File: src/rtl/image_proc_pkg.sv
// Shared types for the pixel-pair pipeline: operation codes, FSM states,
// pixel packing and the saturating channel helpers used by pixel_op.
package image_proc_pkg;

    typedef logic [23:0] pix_t;

    typedef enum logic [1:0] {
        MODE_ADD = 2'd0,
        MODE_SUB = 2'd1,
        MODE_INV = 2'd2,
        MODE_THR = 2'd3
    } mode_e;

    typedef enum logic [1:0] {
        ST_IDLE,
        ST_RUN,
        ST_BLANK,
        ST_DRAIN
    } state_e;

    function automatic logic [7:0] sat_add(input logic [7:0] ch, input logic [7:0] v);
        logic [8:0] s;
        s = {1'b0, ch} + {1'b0, v};
        return s[8] ? 8'hFF : s[7:0];
    endfunction

    // The sign bit of the 9-bit difference flags underflow.
    function automatic logic [7:0] sat_sub(input logic [7:0] ch, input logic [7:0] v);
        logic signed [8:0] d;
        d = $signed({1'b0, ch}) - $signed({1'b0, v});
        return d[8] ? 8'h00 : d[7:0];
    endfunction

endpackage

File: src/rtl/pixel_op.sv
// Combinational per-pixel operation: brightness add/subtract, invert, or
// mean threshold to black/white, selected at elaboration by MODE.
module pixel_op
    import image_proc_pkg::*;
#(
    parameter int unsigned MODE      = 0,
    parameter int unsigned VALUE     = 100,
    parameter int unsigned THRESHOLD = 90
) (
    input  pix_t pix_i,
    output pix_t pix_o
);

    localparam logic [1:0] MODE_BITS = MODE[1:0];
    localparam mode_e      OP        = mode_e'(MODE_BITS);
    localparam logic [7:0] VAL8      = VALUE[7:0];
    localparam logic [9:0] THR3      = 10'(3 * THRESHOLD);

    logic [9:0] sum;

    assign sum = 10'(pix_i[23:16]) + 10'(pix_i[15:8]) + 10'(pix_i[7:0]);

    always_comb begin
        pix_o = '0;
        case (OP)
            MODE_ADD: begin
                for (int unsigned i = 0; i < 3; i++)
                    pix_o[i*8 +: 8] = sat_add(pix_i[i*8 +: 8], VAL8);
            end
            MODE_SUB: begin
                for (int unsigned i = 0; i < 3; i++)
                    pix_o[i*8 +: 8] = sat_sub(pix_i[i*8 +: 8], VAL8);
            end
            MODE_INV: pix_o = ~pix_i;
            MODE_THR: pix_o = (sum > THR3) ? '1 : '0;
            default:  pix_o = '0;
        endcase
    end

endmodule

File: src/rtl/image_pixel_proc.sv
// Frame-sequenced pixel-pair processor: line/frame counting FSM with
// horizontal blanking, and a two-stage (capture, compute) output pipeline.
module image_pixel_proc
    import image_proc_pkg::*;
#(
    parameter int unsigned width_of_image  = 768,
    parameter int unsigned height_of_image = 512,
    parameter int unsigned MODE            = 0,
    parameter int unsigned VALUE           = 100,
    parameter int unsigned THRESHOLD       = 90,
    parameter int unsigned HBLANK          = 4
) (
    input  logic        HCLK,
    input  logic        HRESET,
    input  logic        start,
    input  logic        in_valid,
    output logic        in_ready,
    input  logic [23:0] in_pix0,
    input  logic [23:0] in_pix1,
    output logic        hsync,
    output logic [7:0]  pixel_final_R0,
    output logic [7:0]  pixel_final_G0,
    output logic [7:0]  pixel_final_B0,
    output logic [7:0]  pixel_final_R1,
    output logic [7:0]  pixel_final_G1,
    output logic [7:0]  pixel_final_B1,
    output logic        busy,
    output logic        frame_done
);

    localparam int unsigned COLS  = width_of_image / 2;
    localparam int unsigned COL_W = (COLS > 1) ? $clog2(COLS) : 1;
    localparam int unsigned ROW_W = (height_of_image > 1) ? $clog2(height_of_image) : 1;
    localparam logic [COL_W-1:0] LAST_COL   = COL_W'(COLS - 1);
    localparam logic [ROW_W-1:0] LAST_ROW   = ROW_W'(height_of_image - 1);
    localparam logic [7:0]       LAST_BLANK = 8'(HBLANK - 1);

    state_e           state_q;
    logic [COL_W-1:0] col_q;
    logic [ROW_W-1:0] row_q;
    logic [7:0]       blank_q;
    logic             drain_q;

    logic xfer;
    logic last_pair;

    assign xfer      = in_valid && (state_q == ST_RUN);
    assign last_pair = (col_q == LAST_COL) && (row_q == LAST_ROW);
    assign in_ready  = (state_q == ST_RUN);
    assign busy      = (state_q != ST_IDLE);

    always_ff @(posedge HCLK or posedge HRESET) begin
        if (HRESET) begin
            state_q <= ST_IDLE;
            col_q   <= '0;
            row_q   <= '0;
            blank_q <= '0;
            drain_q <= 1'b0;
        end else begin
            case (state_q)
                ST_IDLE: if (start) state_q <= ST_RUN;
                ST_RUN: begin
                    if (xfer) begin
                        if (col_q == LAST_COL) begin
                            col_q <= '0;
                            if (row_q == LAST_ROW) begin
                                row_q   <= '0;
                                drain_q <= 1'b0;
                                state_q <= ST_DRAIN;
                            end else begin
                                row_q   <= row_q + 1'b1;
                                blank_q <= '0;
                                state_q <= ST_BLANK;
                            end
                        end else begin
                            col_q <= col_q + 1'b1;
                        end
                    end
                end
                ST_BLANK: begin
                    if (blank_q == LAST_BLANK) state_q <= ST_RUN;
                    else                       blank_q <= blank_q + 1'b1;
                end
                ST_DRAIN: begin
                    if (drain_q) state_q <= ST_IDLE;
                    else         drain_q <= 1'b1;
                end
                default: state_q <= ST_IDLE;
            endcase
        end
    end

    logic s1_valid_q, s1_last_q;
    pix_t s1_pix0_q, s1_pix1_q;

    always_ff @(posedge HCLK or posedge HRESET) begin
        if (HRESET) begin
            s1_valid_q <= 1'b0;
            s1_last_q  <= 1'b0;
            s1_pix0_q  <= '0;
            s1_pix1_q  <= '0;
        end else begin
            s1_valid_q <= xfer;
            s1_last_q  <= xfer && last_pair;
            if (xfer) begin
                s1_pix0_q <= in_pix0;
                s1_pix1_q <= in_pix1;
            end
        end
    end

    pix_t op0, op1;

    pixel_op #(.MODE(MODE), .VALUE(VALUE), .THRESHOLD(THRESHOLD)) u_op0 (
        .pix_i (s1_pix0_q),
        .pix_o (op0)
    );

    pixel_op #(.MODE(MODE), .VALUE(VALUE), .THRESHOLD(THRESHOLD)) u_op1 (
        .pix_i (s1_pix1_q),
        .pix_o (op1)
    );

    logic hsync_q, frame_done_q;
    pix_t out0_d, out1_d, out0_q, out1_q;

    // Outputs hold the last processed pair whenever no pair is presented.
    always_comb begin
        out0_d = out0_q;
        out1_d = out1_q;
        if (s1_valid_q) begin
            out0_d = op0;
            out1_d = op1;
        end
    end

    always_ff @(posedge HCLK or posedge HRESET) begin
        if (HRESET) begin
            hsync_q      <= 1'b0;
            frame_done_q <= 1'b0;
            out0_q       <= '0;
            out1_q       <= '0;
        end else begin
            hsync_q      <= s1_valid_q;
            frame_done_q <= s1_valid_q && s1_last_q;
            out0_q       <= out0_d;
            out1_q       <= out1_d;
        end
    end

    assign hsync          = hsync_q;
    assign frame_done     = frame_done_q;
    assign pixel_final_R0 = out0_q[23:16];
    assign pixel_final_G0 = out0_q[15:8];
    assign pixel_final_B0 = out0_q[7:0];
    assign pixel_final_R1 = out1_q[23:16];
    assign pixel_final_G1 = out1_q[15:8];
    assign pixel_final_B1 = out1_q[7:0];

endmodule

File: config.mk
export PLATFORM = ihp-sg13g2
export DESIGN_NAME = image_pixel_proc
export DESIGN_NICKNAME = d
export VERILOG_FILES = /design/src/rtl/image_proc_pkg.sv /design/src/rtl/pixel_op.sv /design/src/rtl/image_pixel_proc.sv
export SDC_FILE = /design/constraint.sdc
export NUM_CORES = 1
export LEC_CHECK = 0
export BUFFER_PORTS_ARGS = -buffer_cell sg13g2_buf_2
export CAP_MARGIN = 20
export CORE_MARGIN = 17
export CORE_UTILIZATION = 55
export CTS_CLUSTER_DIAMETER = 150
export CTS_CLUSTER_SIZE = 4
export DETAILED_ROUTE_END_ITERATION = 7
export MAX_ROUTING_LAYER = Metal4
export PLACE_DENSITY = 0.81
export SLEW_MARGIN = 20
export SYNTH_ARGS = -nofsm -noshare
export SYNTH_HDL_FRONTEND = slang
export SYNTH_SLANG_ARGS = --single-unit
File: constraint.sdc
create_clock -name HCLK -period 3.37 [get_ports HCLK]
set_input_delay 0.674 -clock HCLK [delete_from_list [all_inputs] [get_ports HCLK]]
set_output_delay 0.674 -clock HCLK [all_outputs]
set_load 0.02 [all_outputs]
==> flow_metrics.tcl, run 1 <==
set metrics [dict create \
    outcome "finished, violations left" \
    violations "fanout limit" \
    stdcell_count 666 \
    worstPathMaxFanout 7 \
    cts_num_sinks 129 \
    hold_slack_ns 0.2629 \
    synth_area_leaders "dfrbpq_1, mux2_1, a22oi_1, inv_1, xnor2_1" \
    tap_cells 0 \
    clk_latency_ns 0.42 \
    drtIter0Drc 234 \
    syn_inst 495 \
    dp_slack_ns 1.492 \
    nets 719 \
    synth.top_cells.by_count "dfrbpq_1, inv_1, a22oi_1, mux2_1, nand2_1" \
    start_util_pct 56.54 \
    r2r_start "state_q[1]" \
    required_ns 2.70 \
    arrival_ns 1.04 \
    num_vias 4115 \
    ys.flop_type "dfrbpq_1" \
    grt_pass1_wl_um 28980 \
    use_metal4_pct 0 \
    finalHoldViolCount 0 \
    worstHoldStart "s1_last_q" \
    power_density_nw_per_um2 318.4 \
    yosysWarningCount 1 \
    metal3_usage_pct 12.69 \
    drv_fanout 1 \
    fill_cells 814 \
    drive_gt1_share_pct 23.12 \
    max_cap_violations 0 \
    p_leak_nw 451.1 \
    cts_setup_buffers 0 \
    whs_path_depth 1 \
    worst_pin_slew_ns 0.3412 \
    grt.busiest_layer "Metal2" \
    worstSetupStartpoint "state_q[1]" \
    fp.dieH_um 169.4 \
    syn_avg_cell_area_um2 20.38 \
    cts_resized 0 \
    cts_made_buffers 49 \
    final_core_util_pct 67.13 \
    routed_via_density 6.179 \
    grt_pass1_vias 4313 \
    p_total_mw 3.814 \
    clkTransAtPathRegs_ns 0.04 \
    endpoint_kind "output pin" \
    syn_area_um2 10090 \
    root_buffer "buf_4" \
    wl_per_cell_um 27.67 \
    synth-seq-cells 129 \
    relSlewSlack_pct 86.39 \
    drc 0 \
    clockBufferDepth 3 \
    start_kind "flop" \
    core_um2 17840 \
    multi_input_area_um2 3222 \
    dr.pass1.iters 4 \
    wl_um 18430 \
    globalplace.congestion 0.6029 \
    fin_skew_ns 0.008463 \
    ff2ff_path_depth 7 \
    layout_setup_ws_ns 1.655 \
    dieArea_um2 28710 \
    rsz0062_at_grt "false" \
    grt_overflow_total 0 \
    crit_type "flop to output pin" \
    htree_num_levels 5 \
    min_path_type "flop to flop" \
    seq_area_um2 6320 \
    dp_hpwl_um 13850 \
    antenna_cells 0 \
    max_freq_ghz 0.5830 \
    portBuffers 103 \
    antenna_found_initial 0 \
    holdBufCountCts 0 \
    dp_cells 616 \
    syn2layout_area_growth_pct 18.72 \
    die_w_um 169.4 \
    timing.final.max_slew_violations 0 \
    yosys.cell_types.count 31 \
    finalInstanceArea_um2 11980 \
    grtUsageTotal_pct 12.26 \
    tritoncts "done" \
    grt_use_metal2_pct 23.94 \
    ios 104 \
    synth.top_cell.area_share_pct 62.64 \
    finalSetupViolations 0 \
    ir_drop_mv 5.477 \
    synth.most_common_cell "dfrbpq_1" \
    fin_setup_tns_ns 0 \
    ant_nets 0 \
    seq_area_frac_synth_pct 62.64 \
    yosys.area.top_type "dfrbpq_1" \
    placed_area_um2 11120 \
    rows 35 \
    post-route-min-period_ns 1.715 \
    syn_nets 547 \
    grt_max_degree 17 \
    fin_crit_sh_pct 50.90 \
]
==> final timing paths <==
path	to	slack (ns)
worst max-delay path	in_ready	1.65
worst min-delay path	frame_done	0.26
worst max register to register	s1_pix0_q[11]	1.78
worst min register to register	frame_done	0.26
max in group asynchronous	out0_q[13]	1.96
min in group asynchronous	s1_pix0_q[19]	0.68
==> cell families after synthesis <==
| family | synth area share (%) |
|---|---|
| compound gates | 8.869 |
| xor+xnor | 4.029 |
| buf+inv | 5.432 |
| flops | 62.64 |
| mux | 7.554 |
| simple gates | 11.47 |
==> worst max-delay path, cell delays in order (launching register included) <==
cell	delay [ns]
dfrbpq_1	0.21
nand2b_1	0.20
inv_1	0.09
buf_2	0.12
==> cell usage in the layout, fill, tap and decap left out, types with 3 or more instances in the layout <==
cell,count
nand2b_1,5
buf_1,41
nand2_1,20
buf_8,16
a22oi_1,43
nor2b_1,11
and3_1,7
xor2_1,12
o21ai_1,19
dfrbpq_1,129
and4_1,3
mux2_1,42
nor2_1,19
a21o_1,5
or3_1,7
buf_2,103
a21oi_1,18
nand4_1,6
nand3_1,15
or2_1,7
nor3_1,9
and2_1,7
buf_4,33
inv_1,64
xnor2_1,16
==> where the power goes <==
group / switching, mW / total [mW] / internal, mW
clock network: 0.428 / 1.13 / 0.704
logic: 0.195 / 0.356 / 0.162
registers: 0.0884 / 2.32 / 2.24
total: 0.711 / 3.81 / 3.10
==> metal layers <==
layer,wire length [um],vias up
Metal5,0,-
Metal4,279,0
Metal2,10450,1913
Metal3,7699,63
Metal1,-,2139
==> registers in the layout, summed over array words and instances (netlist names) <==
register	flops
blank_q	8
col_q	9
drain_q	1
frame_done	1
hsync	1
out0_q	24
out1_q	24
row_q	9
s1_last_q	1
s1_pix0_q	24
s1_pix1_q	24
s1_valid_q	1
state_q	2
==> cell type report <==
type	count	share of cell area [%]
Sequential cell	129	52.76
Clock buffer	49	7.149
Multi-Input combinational cell	280	26.90
Clock inverter	1	0.04544
Timing Repair Buffer	144	10.28
Inverter	63	2.863
Note: power is estimated with default switching activity, not from simulation.
==> run 2: changes to the inputs <==
Clock period 3.37 ns to 1.7 ns, I/O delays scaled along.
==> run 2 against run 1 <==
The run still ends with fanout limit unresolved. Via count rose by 0.70%. Final cell count rose by 0.60%. Clock-buffer cell count did not move. Largest power group unchanged. Critical path type unchanged. Highest routed layer unchanged. First-iteration DRC count fell by 27%. Flip-flop and latch count did not move. Power rose by 98%. Core utilization rose by 0.33 points. Global-route usage fell by 0.28 points. Largest cell class unchanged.
==> flow_metrics.tcl, run 2 (synthesized netlist as in run 1, its figures left out) <==
set metrics [dict create \
    violations "fanout limit" \
    drive_gt1_share_pct 23.73 \
    hold_path_end "s1_pix1_q[0]" \
    hold_slack_ns 0.08622 \
    drtIter0Drc 170 \
    rows 35 \
    finalHoldViolCount 0 \
    ios 104 \
    fp.dieH_um 169.4 \
    ir_drop_mv 9.557 \
    post-route-min-period_ns 1.385 \
    htree_num_levels 5 \
    multi_input_area_um2 3222 \
    placed_area_um2 11170 \
    portBuffers 103 \
    drc 0 \
    cts_made_buffers 49 \
    wl_metal3_um 7701 \
    globalplace.congestion 0.6151 \
    fin_skew_ns 0.01252 \
    min_path_type "primary input to flop" \
    p_leak_nw 451.7 \
    core_um2 17840 \
    relSlewSlack_pct 85.47 \
    grtUsageTotal_pct 11.97 \
    clkTransAtPathRegs_ns 0.04 \
    num_vias 4144 \
    power_density_nw_per_um2 628.2 \
    rrSetupSlack_ns 0.36 \
    syn2layout_area_growth_pct 19.29 \
    grt_max_degree 17 \
    p_total_mw 7.561 \
    outcome "finished, violations left" \
    cts_resized 0 \
    arrival_ns 1.05 \
    cpMaxStageDelayCell "dfrbpq_1" \
    grt_overflow_total 0 \
    max_freq_ghz 0.7218 \
    fill_cells 796 \
    dp_hpwl_um 13430 \
    ff2ff_path_depth 4 \
    grt_pass1_vias 4356 \
    worstPathMaxFanout 7 \
    tritoncts "done" \
    slowest_delay_ns 0.23 \
    dr.pass1.iters 4 \
    routed_via_density 6.185 \
    dieArea_um2 28710 \
    cts_num_sinks 129 \
    path_cells "nand2b_1 -> inv_1 -> buf_2" \
    seq_area_um2 6320 \
    crit_type "flop to output pin" \
    max_cap_violations 0 \
    worst_pin_slew_ns 0.3642 \
    whs_path_depth 3 \
    fin_setup_tns_ns 0 \
    route.metal4.wl_um 296 \
    clockBufferDepth 3 \
    top_layer "Metal4" \
    r2r_start "row_q[0]" \
    r2r-end "blank_q[6]" \
    start_util_pct 56.54 \
    cts_setup_buffers 0 \
    nets 723 \
    start_kind "flop" \
    fin_crit_sh_pct 81.49 \
    finalInstanceArea_um2 12040 \
    antenna_found_initial 0 \
    rsz0062_at_grt "false" \
    ant_nets 0 \
    timing.final.max_slew_violations 0 \
    clk_latency_ns 0.42 \
    endpoint_kind "output pin" \
    die_w_um 169.4 \
    holdBufCountCts 0 \
    antenna_cells 0 \
    wl_per_cell_um 26.94 \
    grt_pass1_wl_um 28590 \
    finalSetupViolations 0 \
    wl_metal2_um 10050 \
    worstHoldStart "in_pix1[0]" \
    final_common_cell "dfrbpq_1" \
    wl_um 18050 \
    final_cell_mix "dfrbpq_1, buf_2, inv_1, a22oi_1, mux2_1" \
    required_ns 1.36 \
    tap_cells 0 \
    drv_fanout 1 \
    root_buffer "buf_4" \
]
-- run 2: changes by cell type in the layout (fill, tap and decap cells not counted), sizes merged --
cell,before,now
buf,193,197
-- run 2: worst max-delay path by stage --
stage,from,to,slack (ns),depth (start not counted)
final,state_q[1],in_ready,0.31,3
after global routing,state_q[0],in_ready,0.19,3
after CTS,state_q[1],in_ready,0.29,3
after detailed placement,in_valid,blank_q[4],0.29,6
after global placement,in_valid,row_q[3],0.33,6
after floorplan,HRESET,blank_q[0],0.02,1
-- run 2: area by class of cell --
type                       count  share of cell area, %
sequential                   129                  52.50
timing repair buffer         148                  10.70
clock buffer                  49                  7.115
clock inverter                 1                0.04522
multi-input combinational    280                  26.77
inverter                      63                  2.864
-- run 2: power by group --
part           internal (mW)  switching (mW)
sequential              4.43           0.169
combinational          0.325           0.380
clock                   1.40           0.858
total                   6.15            1.41
-- run 2: worst max-delay path: cells and delay by family, from the launching register on --
kind                   cells  cell delay [ns]
DFF                        1             0.23
buffers and inverters      2             0.19
and+or+nand+nor            1             0.21
-- run 2: per-layer routing --
| layer | vias to the layer above | global-route usage (%) |
|---|---|---|
| Metal3 | 69 | 13.05 |
| Metal1 | 2149 | - |
| Metal5 | - | - |
| Metal2 | 1926 | 22.54 |
| Metal4 | 0 | 0 |
-- run 2: metrics by stage --
| stage | utilization, % | cells | worst slack, ns |
|---|---|---|---|
| after global placement | 62.62 | 620 | 0.3255 |
| after detailed placement | 62.62 | 620 | 0.2946 |
| after global routing | 67.45 | 670 | 0.1889 |
| final | 67.45 | 670 | 0.3146 |
| after floorplan | - | 495 | 0.02309 |
| after CTS | 67.45 | 670 | 0.2940 |
==> run 3: changes to the inputs <==
Clock period 1.7 ns to 1.3 ns, I/O delays scaled along.
==> run 3 against run 2 <==
The run still ends with fanout limit unresolved. Critical path depth is the same. Sequential power grew 31%. Final cell count grew 3.0%. Clock skew shrank 0.0014 ns. Die area is the same. Core utilization grew 1.7 points. First-iteration DRC count grew 9.4%. Clock power grew 31%. Global-route usage grew 0.22 points. Worst setup slack lost 0.23 ns. Via count grew 0.99%. Clock-buffer cell count is the same. Critical path type unchanged.
==> flow_metrics.tcl, run 3 (synthesized netlist as in run 1, its figures left out) <==
set metrics [dict create \
    rows 35 \
    relSlewSlack_pct 89.15 \
    globalplace.congestion 0.6144 \
    outcome "finished, violations left" \
    root_buffer "buf_4" \
    crit_type "flop to output pin" \
    p_leak_nw 438.7 \
    finalSetupViolations 0 \
    rsz0062_at_grt "false" \
    pwr-share-clk_pct 29.6 \
    ff2ff_path_depth 4 \
    fin_skew_ns 0.01110 \
    finalHoldViolCount 0 \
    drc 0 \
    p_sw_mw 1.847 \
    arrival_ns 0.95 \
    nets 743 \
    num_vias 4185 \
    tap_cells 0 \
    max_cap_violations 0 \
    cts_setup_buffers 0 \
    timing.final.max_slew_violations 0 \
    grt_max_degree 17 \
    max_freq_ghz 0.8261 \
    clk_latency_ns 0.42 \
    post-route-min-period_ns 1.211 \
    power_density_nw_per_um2 804.1 \
    fin_setup_tns_ns 0 \
    start_util_pct 56.54 \
    antenna_cells 0 \
    grt_overflow_total 0 \
    start_kind "flop" \
    final_common_cell "dfrbpq_1" \
    wl_um 18660 \
    drive_gt1_share_pct 24.93 \
    dieArea_um2 28710 \
    core_um2 17840 \
    fin_crit_sh_pct 93.12 \
    min_path_type "primary input to flop" \
    tritoncts "done" \
    whs_path_depth 3 \
    dr.pass1.iters 4 \
    drtIter0Drc 186 \
    ant_nets 0 \
    clkTransAtPathRegs_ns 0.04 \
    cts_num_sinks 129 \
    worst_pin_slew_ns 0.2720 \
    ios 104 \
    htree_num_levels 5 \
    final_core_util_pct 69.16 \
    grt_pass1_wl_um 29170 \
    endpoint_kind "output pin" \
    routed_via_density 6.065 \
    syn2layout_area_growth_pct 22.32 \
    rrSetupSlack_ns 0.11 \
    internal-power_mw 8.077 \
    grt_pass1_vias 4354 \
    worstPathMaxFanout 6 \
    combPwrFrac_pct 9.7 \
    fp.dieH_um 169.4 \
    final_cell_mix "dfrbpq_1, buf_2, inv_1, a22oi_1, mux2_1" \
    ir_drop_mv 12.22 \
    drv_fanout 1 \
    seq_power_share_pct 60.6 \
    portBuffers 103 \
    violations "fanout limit" \
    required_ns 1.04 \
    dp_hpwl_um 13720 \
    clockBufferDepth 3 \
    wl_per_cell_um 27.04 \
    antenna_found_initial 0 \
    die_w_um 169.4 \
    swShare_pct 18.61 \
    cts_made_buffers 49 \
    grtUsageTotal_pct 12.19 \
]
run 3: cell types whose count changed in the layout (fill, tap and decap cells not counted), sizes merged:
cell and delta:
dlygate4sd3 +12, buf +8
run 3: worst max-delay path, cell delays in order, from the launching register on:
cell      delay [ns]
dfrbpq_1        0.24
nand2b_2        0.12
inv_1           0.07
buf_2           0.11
run 3: metrics by stage:
| stage | worst slack (ns) | total power [mW] | hold slack [ns] | area (um^2) | std cells |
|---|---|---|---|---|---|
| 2_1_floorplan | 0.1205 | 6.580 | 0.1911 | 10100 | 495 |
| 3_3_place_gp | 0.05070 | 6.949 | 0.2535 | 11280 | 628 |
| 3_5_place_dp | 0.03364 | 7.005 | 0.2600 | 11280 | 628 |
| 4_1_cts | 0.001157 | 9.947 | 0.001401 | 12200 | 682 |
| 5_1_grt | 0.001411 | 10.30 | 0.0001215 | 12340 | 690 |
| 6_report | 0.08943 | 9.924 | 0.02151 | 12340 | 690 |
run 3: power groups by stage:
stage	Sequential (mW)	Clock, mW	Combinational (mW)
6_report	6.02	2.94	0.967
5_1_grt	6.06	3.18	1.06
4_1_cts	6.02	2.97	0.959
3_5_place_dp	6.06	0	0.941
3_3_place_gp	6.04	0	0.904
2_1_floorplan	6.13	0	0.447
run 3: metal layers:
metal / global-route usage, % / wire, um / vias to the layer above
Metal2: 23.58 / 10550 / 1902
Metal5: - / 0 / -
Metal3: 12.77 / 7645 / 92
Metal1: - / - / 2191
Metal4: 0.04763 / 461 / 0
run 3: what timing repair did:
item                                   CTS  global route
endpoints found under the hold margin    4             8
hold buffers                             4             8
resized for setup                        0             2
setup endpoints to repair                0            30
run 3: area by class of cell:
| type | count | area [um^2] |
|---|---|---|
| Timing Repair Buffer | 168 | 1584 |
| Clock inverter | 1 | 5.443 |
| Inverter | 63 | 348.4 |
| Sequential cell | 129 | 6320 |
| Multi-Input combinational cell | 280 | 3228 |
| Fill cell | 775 | 5503 |
| Clock buffer | 49 | 856.4 |
run 3: path summary, 6_finish.rpt:
path                             from           end
max in group asynchronous      HRESET     out1_q[5]
max                        state_q[0]      in_ready
max reg2reg                  row_q[0]    blank_q[4]
min in group asynchronous      HRESET      row_q[6]
min                        in_pix1[0]  s1_pix1_q[0]
min reg2reg                 s1_last_q    frame_done
